--- src/rtl/hpio_tx_ctrl.sv ---
`default_nettype none
// +------------------------------------------------------------------------+
// | hpio_tx_ctrl: HPIO_TX bring-up sequencer and transmit data scheduler.  |
// | Optional PRBS7 training/idle bytes with HPIO_TX_CTRL_PRBS_EN. Rev 1.0  |
// +------------------------------------------------------------------------+
module hpio_tx_ctrl #(
  parameter int unsigned RST_CYCLES     = 16,
  parameter int unsigned TIMEOUT_CYCLES = 65535,
  parameter int unsigned TRAIN_BEATS    = 256,
  parameter logic [7:0]  TRAIN_PATTERN  = 8'hAA,
  parameter logic [7:0]  IDLE_PATTERN   = 8'h00
) (
  input  logic       clk,
  input  logic       rst_n,
  input  logic       pll0_locked_i,
  input  logic       rst_seq_done_i,
  input  logic       dly_rdy_bsc3_i,
  input  logic       dly_rdy_bsc4_i,
  input  logic       vtc_rdy_bsc3_i,
  input  logic       vtc_rdy_bsc4_i,
  output logic       ip_rst_o,
  output logic       en_vtc_bsc3_o,
  output logic       en_vtc_bsc4_o,
  input  logic [7:0] s_data_i,
  input  logic       s_valid_i,
  output logic       s_ready_o,
  output logic [7:0] tx_data_o,
  output logic       link_up_o,
  output logic [2:0] state_o,
  output logic [3:0] retry_cnt_o,
  output logic       err_o
);

  typedef enum logic [2:0] {
    ST_RST       = 3'd0,
    ST_WAIT_LOCK = 3'd1,
    ST_WAIT_SEQ  = 3'd2,
    ST_WAIT_DLY  = 3'd3,
    ST_WAIT_VTC  = 3'd4,
    ST_TRAIN     = 3'd5,
    ST_RUN       = 3'd6
  } state_t;

  localparam logic [15:0] RST_LAST   = 16'(RST_CYCLES - 1);
  localparam logic [15:0] TO_LAST    = 16'(TIMEOUT_CYCLES - 1);
  localparam logic [15:0] TRAIN_LAST = 16'(TRAIN_BEATS - 1);

  logic [5:0]  meta_q, sync_q;
  state_t      state_q, state_d;
  logic [15:0] cnt_q, cnt_d;
  logic [3:0]  retry_q, retry_d;
  logic        err_q, err_d;
  logic        ip_rst_q, en_vtc_q, s_ready_q, link_up_q;
  logic [7:0]  tx_data_q, tx_data_d;
  logic        w_lock, w_seq, w_dly, w_vtc;
  logic        w_wait, w_lock_loss, w_timeout, w_accept;
  logic [7:0]  w_train_byte, w_idle_byte;

  always_ff @(posedge clk or negedge rst_n) begin
    if (!rst_n) begin
      meta_q <= '0;
      sync_q <= '0;
    end else begin
      meta_q <= {pll0_locked_i, rst_seq_done_i, dly_rdy_bsc3_i,
                 dly_rdy_bsc4_i, vtc_rdy_bsc3_i, vtc_rdy_bsc4_i};
      sync_q <= meta_q;
    end
  end

  assign w_lock      = sync_q[5];
  assign w_seq       = sync_q[4];
  assign w_dly       = &sync_q[3:2];
  assign w_vtc       = &sync_q[1:0];
  assign w_wait      = (state_q inside {ST_WAIT_LOCK, ST_WAIT_SEQ, ST_WAIT_DLY, ST_WAIT_VTC});
  assign w_lock_loss = !w_lock &&
                       (state_q inside {ST_WAIT_SEQ, ST_WAIT_DLY, ST_WAIT_VTC, ST_TRAIN, ST_RUN});
  assign w_timeout   = w_wait && (cnt_q == TO_LAST);
  assign w_accept    = s_ready_q && s_valid_i;

  // Lock loss outranks timeout, which outranks normal advance.
  always_comb begin
    state_d = state_q;
    retry_d = retry_q;
    err_d   = err_q;
    if (w_lock_loss) begin
      state_d = ST_RST;
    end else if (w_timeout) begin
      state_d = ST_RST;
      retry_d = (retry_q == 4'hF) ? retry_q : retry_q + 4'd1;
      err_d   = 1'b1;
    end else begin
      case (state_q)
        ST_RST:       if (cnt_q == RST_LAST)   state_d = ST_WAIT_LOCK;
        ST_WAIT_LOCK: if (w_lock)              state_d = ST_WAIT_SEQ;
        ST_WAIT_SEQ:  if (w_seq)               state_d = ST_WAIT_DLY;
        ST_WAIT_DLY:  if (w_dly)               state_d = ST_WAIT_VTC;
        ST_WAIT_VTC:  if (w_vtc)               state_d = ST_TRAIN;
        ST_TRAIN:     if (cnt_q == TRAIN_LAST) state_d = ST_RUN;
        ST_RUN:       state_d = ST_RUN;
        default:      state_d = ST_RST;
      endcase
    end
    cnt_d = (state_d != state_q) ? 16'd0 : cnt_q + 16'd1;
  end

  always_comb begin
    tx_data_d = 8'h00;
    if (state_d == ST_TRAIN) begin
      tx_data_d = w_train_byte;
    end else if (state_d == ST_RUN) begin
      tx_data_d = w_accept ? s_data_i : w_idle_byte;
    end
  end

`ifdef HPIO_TX_CTRL_PRBS_EN
  localparam logic [6:0] PRBS_SEED = 7'h7F;

  logic [6:0] lfsr_q, lfsr_d, w_prbs_src, w_prbs_next;
  logic [7:0] w_prbs_byte;

  // Eight steps of x^7+x^6+1; the first generated bit lands in the MSB.
  function automatic logic [14:0] prbs7_step8(input logic [6:0] seed);
    logic [6:0] r;
    logic [7:0] b;
    r = seed;
    b = 8'h00;
    for (int i = 0; i < 8; i++) begin
      b = {b[6:0], r[6] ^ r[5]};
      r = {r[5:0], r[6] ^ r[5]};
    end
    return {b, r};
  endfunction

  assign w_prbs_src = (state_d == ST_TRAIN && state_q != ST_TRAIN) ? PRBS_SEED : lfsr_q;
  assign {w_prbs_byte, w_prbs_next} = prbs7_step8(w_prbs_src);
  assign w_train_byte = w_prbs_byte;
  assign w_idle_byte  = w_prbs_byte;

  always_comb begin
    lfsr_d = lfsr_q;
    if (state_d == ST_TRAIN || (state_d == ST_RUN && !w_accept)) lfsr_d = w_prbs_next;
  end

  always_ff @(posedge clk or negedge rst_n) begin
    if (!rst_n) lfsr_q <= PRBS_SEED;
    else        lfsr_q <= lfsr_d;
  end
`else
  assign w_train_byte = TRAIN_PATTERN;
  assign w_idle_byte  = IDLE_PATTERN;
`endif

  always_ff @(posedge clk or negedge rst_n) begin
    if (!rst_n) begin
      state_q   <= ST_RST;
      cnt_q     <= '0;
      retry_q   <= '0;
      err_q     <= 1'b0;
      ip_rst_q  <= 1'b1;
      en_vtc_q  <= 1'b0;
      s_ready_q <= 1'b0;
      link_up_q <= 1'b0;
      tx_data_q <= 8'h00;
    end else begin
      state_q   <= state_d;
      cnt_q     <= cnt_d;
      retry_q   <= retry_d;
      err_q     <= err_d;
      ip_rst_q  <= (state_d == ST_RST);
      en_vtc_q  <= (state_d inside {ST_WAIT_VTC, ST_TRAIN, ST_RUN});
      s_ready_q <= (state_d == ST_RUN);
      link_up_q <= (state_d == ST_RUN);
      tx_data_q <= tx_data_d;
    end
  end

  assign ip_rst_o      = ip_rst_q;
  assign en_vtc_bsc3_o = en_vtc_q;
  assign en_vtc_bsc4_o = en_vtc_q;
  assign s_ready_o     = s_ready_q;
  assign tx_data_o     = tx_data_q;
  assign link_up_o     = link_up_q;
  assign state_o       = state_q;
  assign retry_cnt_o   = retry_q;
  assign err_o         = err_q;

endmodule
`default_nettype wire

--- config.mk ---
export PLATFORM = asap7
export DESIGN_NAME = hpio_tx_ctrl
export DESIGN_NICKNAME = d
export VERILOG_FILES = /design/src/rtl/hpio_tx_ctrl.sv
export SDC_FILE = /design/constraint.sdc
export NUM_CORES = 1
export LEC_CHECK = 0
export BUFFER_PORTS_ARGS = -buffer_cell BUFx2_ASAP7_75t_R
export CAP_MARGIN = 20
export CORE_ASPECT_RATIO = 0.75
export CORE_MARGIN = 2
export CORE_UTILIZATION = 40
export CORNER = TC
export CTS_CLUSTER_SIZE = 20
export DETAILED_ROUTE_END_ITERATION = 12
export GPL_TIMING_DRIVEN = 0
export SLEW_MARGIN = 25
export SYNTH_ARGS = -nofsm -noshare
export SYNTH_HDL_FRONTEND = slang
export SYNTH_SLANG_ARGS = --single-unit
--- constraint.sdc ---
# times in ps, capacitances in fF
create_clock -name clk -period 1000 [get_ports clk]
set_clock_uncertainty 5 [all_clocks]
set_input_delay 100 -clock clk [delete_from_list [all_inputs] [get_ports clk]]
set_output_delay 100 -clock clk [all_outputs]
set_load 1 [all_outputs]
==> results of run 1 <==
-- sequential cells by signal, summed over array words and instances, names as in the netlist --
signal         flops
tx_data_o          8
link_up_o          1
ip_rst_o           1
meta_q             6
retry_cnt_o        4
en_vtc_bsc3_o      1
sync_q             6
cnt_q             16
err_o              1
state_o            2
-- routing by layer --
metal / up-vias / track usage, %
M1: 863 / -
M2: 1260 / 10.6
M3: 113 / 7.90
M4: 29 / 2.11
M5: 0 / 1.42
M6: 0 / 0
M7: - / 0
-- through the flow --
stage	cell area, sq um	util (%)	setup slack, ps	hold WS [ps]
after floorplan	35.1	-	630	41.6
after global placement	39.4	50.0	600	41.7
after detailed placement	39.4	50.0	598	41.9
after CTS	40.3	51.1	596	29.1
after global routing	40.3	51.1	581	25.3
final	40.3	51.1	594	30.6
-- cells in the mapped netlist, types with 7 or more instances --
cell type / count / area share [%]
INVx1: 28 / 3.7
XOR2x2: 7 / 3.4
DFFASRHQNx1: 46 / 53
OR3x1: 14 / 3.7
AO21x1: 11 / 2.9
AND2x2: 11 / 2.9
OA21x2: 7 / 2.2
NAND2x1: 7 / 1.8
OR2x2: 7 / 1.8
BUFx2: 7 / 1.5
OAI21x1: 8 / 2.8
AND5x1: 9 / 3.2
AND4x2: 9 / 3.2
-- power by group through the flow --
stage          sequential, W  combinational [W]  clock (W)
2_1_floorplan      0.0000487          0.0000505          0
3_3_place_gp       0.0000496          0.0000627          0
3_5_place_dp       0.0000496          0.0000626          0
4_1_cts            0.0000482          0.0000627  0.0000314
5_1_grt            0.0000487          0.0000663  0.0000332
6_report           0.0000482          0.0000627  0.0000307
-- cell usage in the layout (no fill, tap or decap), types with 2 or more instances in the layout --
cell,netlist,final
AND3x1,4,4
BUFx2,7,49
OA21x2,7,7
AOI21x1,3,3
AND4x2,9,9
NOR3x1,2,2
INVx1,28,28
BUFx6f,2,2
OAI21x1,8,8
OA211x2,3,3
OR2x2,7,7
AND2x2,11,11
TIEHIx1,1,46
AO21x1,11,11
OR4x1,6,6
AND4x1,6,6
OR3x1,14,14
NOR2x1,4,4
XOR2x2,7,7
XNOR2x2,2,2
NAND2x1,7,7
AND5x1,9,9
BUFx3,3,3
DFFASRHQNx1,46,46
-- logic make-up after synthesis --
kind of cell              after synthesis  synth area share, %
AOI/OAI and AO/OA                      34                 11.0
DFF                                    46                 52.6
and+or+nand+nor                        82                 25.0
xor gates and xnor gates                9                 4.36
buffers and inverters                  40                 6.91
other                                   1                0.132
-- final cells by class --
class                      instances  share of cell area (%)
buffer                            12                    2.64
inverter                          28                    3.04
sequential                        46                    43.3
tap                               56                    4.06
tie                               46                    5.00
multi-input combinational        125                    33.2
timing repair buffer              37                    6.70
clock buffer                       7                    1.85
clock inverter                     1                   0.217
-- worst paths after layout --
path                                start         to  cells after the start
setup reg to reg                 cnt_q[1]   cnt_q[7]                      8
max in group asynchronous           rst_n   ip_rst_o                      1
setup / recovery                 cnt_q[1]   cnt_q[7]                      8
hold / removal             vtc_rdy_bsc4_i  meta_q[0]                      1
hold reg to reg                 meta_q[4]  sync_q[4]                      1
min in group asynchronous           rst_n  cnt_q[11]                      1
==> metrics, run 1 <==
status finished, final reports clean; wirelength, routed 622 um; Synth cell types 29; CP peak stage delay 90 ps; Buffers & Inverters on Critical Path 2; Fin Setup TNS 0 ps; M4 wire length 57 um; Final ANT Viol Nets 0; GR Overflow Total 0; max-slew violations 0; worst reg-to-reg setup slack 594 ps; Layout fillers 437; CP cell instances OR4x1, BUFx3, NOR2x1, AND5x1, AO221x1, AO21x1, BUFx3, AND4x2; Reg clk slew, reported paths about 42 ps; RD Place Congestion 0.570; per-cell routed wire length 1.74 um; Setup Crit Path Kind flop to flop; startpoint class of the critical path flop; dominant synthesized flop cell DFFASRHQNx1; Worst path top cell family by delay simple AND/OR/NAND/NOR gates; switching power 0.0000565 W; leak pwr between 20 and 30 nW; fraction of layout cells with a size suffix above 1 34.8%; vias in the first global route 2,033; Initial Utilization 42.0%; DRT iter0 DRCs around 80; Multi-input gate area 13.4 sq um; antenna cells 0; vias per std cell between 6 and 7; clock sink total 46; RSZ-0062 raised after global routing false; async set or reset register ratio after synthesis 100%; maxcap violations 0; Num CTS Buffers 5; switching share of total power 39.9%; dpl hpwl 472 um; Critical Path RT 1035 ps; H-tree depth 2; worst hold path class input port to flop; routed length on M3 273 um; largest net degree at the start of global routing between 40 and 50; combinational group share of total power 44.3%; clock power share 21.7%; area delta synth->final 21.5%; final count of hold timing violations 0; Avg Inst Size Synth 0.156 sq um; Std-Cell Rows 28; filler-free cell count of the finished design around 360; period utilization 40.6%; chip height 11.9 um; CP Capture Type flop; placed insts 350; maximum vdd ir drop 0.00133 V; # hold bufs at CTS 0; Final min period 406 ps; Worst Path Arrival 441 ps; Mapped Cells 212; critical path's most frequent cell BUFx3; max layer used M5; worst skew pair latency 57 ps; power per cell area 3520 nW/um^2; buffer depth of the longest clock path 2; DRC viols 0; Overall Power 0.000142 W; Slew @ Worst Pin 201 ps; Via Count 2,265; first-pass GRT wire length 1.01 mm; area of the mapped netlist approximately 33 sq um; DIE AREA 172 sq um; Seq. cell area 17.4 sq um; normalized max-slew margin 37.3%; CTS root buf BUFx2; CP max-delay cell DFFASRHQNx1; final-stage net count 318; sequential area share after synthesis between 50% and 60%; drt first pass iters 2; GRT Resource Usage Total 4.49%; Synth warnings 1; Int Power 0.0000850 W; FMAX 2460 MHz; Die X 14.5 um; post_cts resized 0; M2 Wirelength ~270 um; IO Count 38; power share of the sequential group 34.0%; CTS tree done; Core ar. around 79 sq um; Crit Path Max Fanout 10; port buffer count 37; synthesis-stage register bit count 46; # setup viols final 0; Setup Buffers After CTS 0
Power figures use the tool's default switching activity.
==> run 2: changes to the inputs <==
==> constraint.sdc (replaced) <==
# times in ps, capacitances in fF
create_clock -name clk -period 410 [get_ports clk]
set_clock_uncertainty 5 [all_clocks]
set_input_delay 41 -clock clk [delete_from_list [all_inputs] [get_ports clk]]
set_output_delay 41 -clock clk [all_outputs]
set_load 1 [all_outputs]
==> run 2 against run 1 <==
Compared with the run above:
- core utilization rose by 2.4 points
- sequential share of layout area fell by 2.0 points
- global-route usage rose by 0.13 points
- first-iteration DRC count rose by 12%
- sequential cell count did not move
- power rose to 2.5 times the previous value
- setup slack got worse by 580 ps
- routed wire length rose by 4.0%
- largest power group unchanged
==> metrics, run 2 (synthesized netlist as in run 1, its figures left out) <==
status finished, final reports clean; port buffer count 37 (unchanged); CP cell instances OR4x1, OR4x1, OR3x1, BUFx6f, AND2x2, AOI21x1, BUFx2, AND5x2; Layout fillers 439 (+0.46%); Reg clk slew, reported paths 41 ps (about the same); CP max-delay cell DFFASRHQNx1; Worst path top cell family by delay simple AND/OR/NAND/NOR gates; max-slew violations 0 (unchanged); Final Util 53.5% (+2.4 points); CTS tree done; first-pass GRT wire length 1.04 mm (+3.4%); worst reg-to-reg setup slack 12 ps (-582 ps); max FFs per register 16 (unchanged); Overall Power 0.000358 W (+150%); final-stage net count 343 (+7.9%); hold path start dly_rdy_bsc3_i; Initial Utilization 42.0% (unchanged); CP peak stage delay 84 ps (-7 ps); H-tree depth 2 (unchanged); final count of hold timing violations 0 (unchanged); Std-Cell Rows 28 (unchanged); FMAX 2510 MHz (+2.0%); drt first pass iters 2 (unchanged); antenna cells 0 (unchanged); Final min period 398 ps (-7.94 ps); worst skew pair latency 56 ps (about the same); vias in the first global route 2,148 (+5.7%); fraction of layout cells with a size suffix above 1 40.1% (+5.3 points); Via Count 2,373 (+4.8%); worst reg2reg endpoint cnt_q[14]; worst hold margin 5.74 ps (-24.8 ps); normalized max-slew margin 37.5% (+0.21 points); Min-Delay Path Depth 3 (+2); Crit Path Max Fanout 10 (unchanged); commonest non-fill, non-tap cells in the layout 69 x BUFx2, 46 x DFFASRHQNx1, 46 x TIEHIx1; switching share of total power 39.3% (-0.63 points); power share of the sequential group 32.5% (-1.5 points); R2R depth 8 (unchanged); Buffers & Inverters on Critical Path 2 (unchanged); Critical Path RT 444 ps (-591 ps); placed insts 350 (unchanged); Multi-input gate area 13.4 sq um (+0.11%); clock sink total 46 (unchanged); RD Place Congestion 0.570 (unchanged); vias per std cell 6.20 (-2.1%); power per cell area 8490 nW/um^2 (+140%); worst hold path class input port to flop; Slew @ Worst Pin 200 ps (-0.677 ps); Hold Path Sink meta_q[3]; CP Capture Type flop; Num CTS Buffers 5 (unchanged); Biggest register cnt_q; GRT Resource Usage Total 4.62% (+0.13 points); chip height 11.9 um (unchanged); IO Count 38 (unchanged); combinational group share of total power 46.6% (+2.3 points); commonest non-fill, non-tap cell in the layout BUFx2; Seq. cell area 17.4 sq um (unchanged); Final ANT Viol Nets 0 (unchanged); maxcap violations 0 (unchanged); RSZ-0062 raised after global routing false; per-cell routed wire length 1.69 um (-2.8%); switching power 0.000141 W (+150%); period utilization 97.2% (+57 points); DRT iter0 DRCs 87 (+12%); filler-free cell count of the finished design 383 (+7.0%); startpoint class of the critical path flop; leak pwr 30.7 nW (+7.3%); maximum vdd ir drop 0.00376 V (+180%); critical path's most frequent cell OR4x1; largest net degree at the start of global routing 47 (unchanged); Core ar. 78.8 sq um (unchanged); Worst Path Arrival 432 ps (-9 ps); clock power share 20.9% (-0.8 points); Fin Setup TNS 0 ps (unchanged); dpl hpwl 472 um (unchanged); GR Overflow Total 0 (unchanged); Setup Crit Path Kind flop to flop; RR Startpoint cnt_q[13]; wirelength, routed 647 um (+4.0%); area delta synth->final 27.3%; Die X 14.5 um (unchanged); Int Power 0.000217 W (+160%); buffer depth of the longest clock path 2 (unchanged); DRC viols 0 (unchanged); DIE AREA 172 sq um (unchanged); # setup viols final 0 (unchanged); CTS root buf BUFx2
## run 2: cell count changes in the layout (fill, tap and decap cells not counted)
| cell | before | now |
|---|---|---|
| AO21x1 | 11 | 10 |
| BUFx3 | 3 | 8 |
| BUFx2 | 49 | 69 |
| AO21x2 | 0 | 1 |
## run 2: power groups by stage
stage          clock [W]  sequential [W]  combinational (W)
4_1_cts        0.0000767        0.000118           0.000156
3_5_place_dp           0        0.000121           0.000153
2_1_floorplan          0        0.000119           0.000123
5_1_grt        0.0000808        0.000117           0.000176
3_3_place_gp           0        0.000121           0.000153
6_report       0.0000748        0.000116           0.000167
## run 2: how the worst max path moves through the flow
stage                   start        end  slack, ps  cells after the start
floorplan            cnt_q[1]  cnt_q[14]         40                      8
global placement     cnt_q[1]  cnt_q[14]         10                      8
detailed placement   cnt_q[1]  cnt_q[14]          8                      8
CTS                  cnt_q[1]   cnt_q[7]          6                      8
global route        cnt_q[13]  cnt_q[14]          1                      8
finish              cnt_q[13]  cnt_q[14]         12                      8
## run 2: worst min-delay path: stages
cell and delay (ps):
BUFx2 15, BUFx2 17, BUFx2 17
## run 2: timing repair
item                       CTS  global route
setup endpoints to repair    0            10
gates resized for setup      0             1
setup buffers                0             5
hold buffers                20             0
hold endpoints to repair    14             0
## run 2: layout make-up
type                            instances  share of cell area, %
Inverter                               28                   2.90
Multi-Input combinational cell        125                   31.7
Clock buffer                            7                   1.76
Sequential cell                        46                   41.4
Timing Repair Buffer                   62                   10.9
Clock inverter                          1                  0.207
Tie cell                               46                   4.77
Buffer                                 12                   2.52
Tap cell                               56                   3.87
## run 2: per-stage QoR
| step | worst slack (ps) | instance area (sq um) |
|---|---|---|
| after floorplan | 39.8 | 35.1 |
| after global placement | 9.80 | 39.4 |
| after detailed placement | 7.65 | 39.4 |
| after CTS | 5.79 | 41.7 |
| after global routing | 1.01 | 42.2 |
| final | 11.6 | 42.2 |
## run 2: per-layer routing
metal  GRT usage (%)  wire [um]  vias to the layer above
M2              10.7        271                     1308
M3              8.67        294                      123
M5              1.33         23                        0
M7                 0          0                        -
M6                 0          0                        0
M1                 -          -                      913
M4              1.91         58                       29
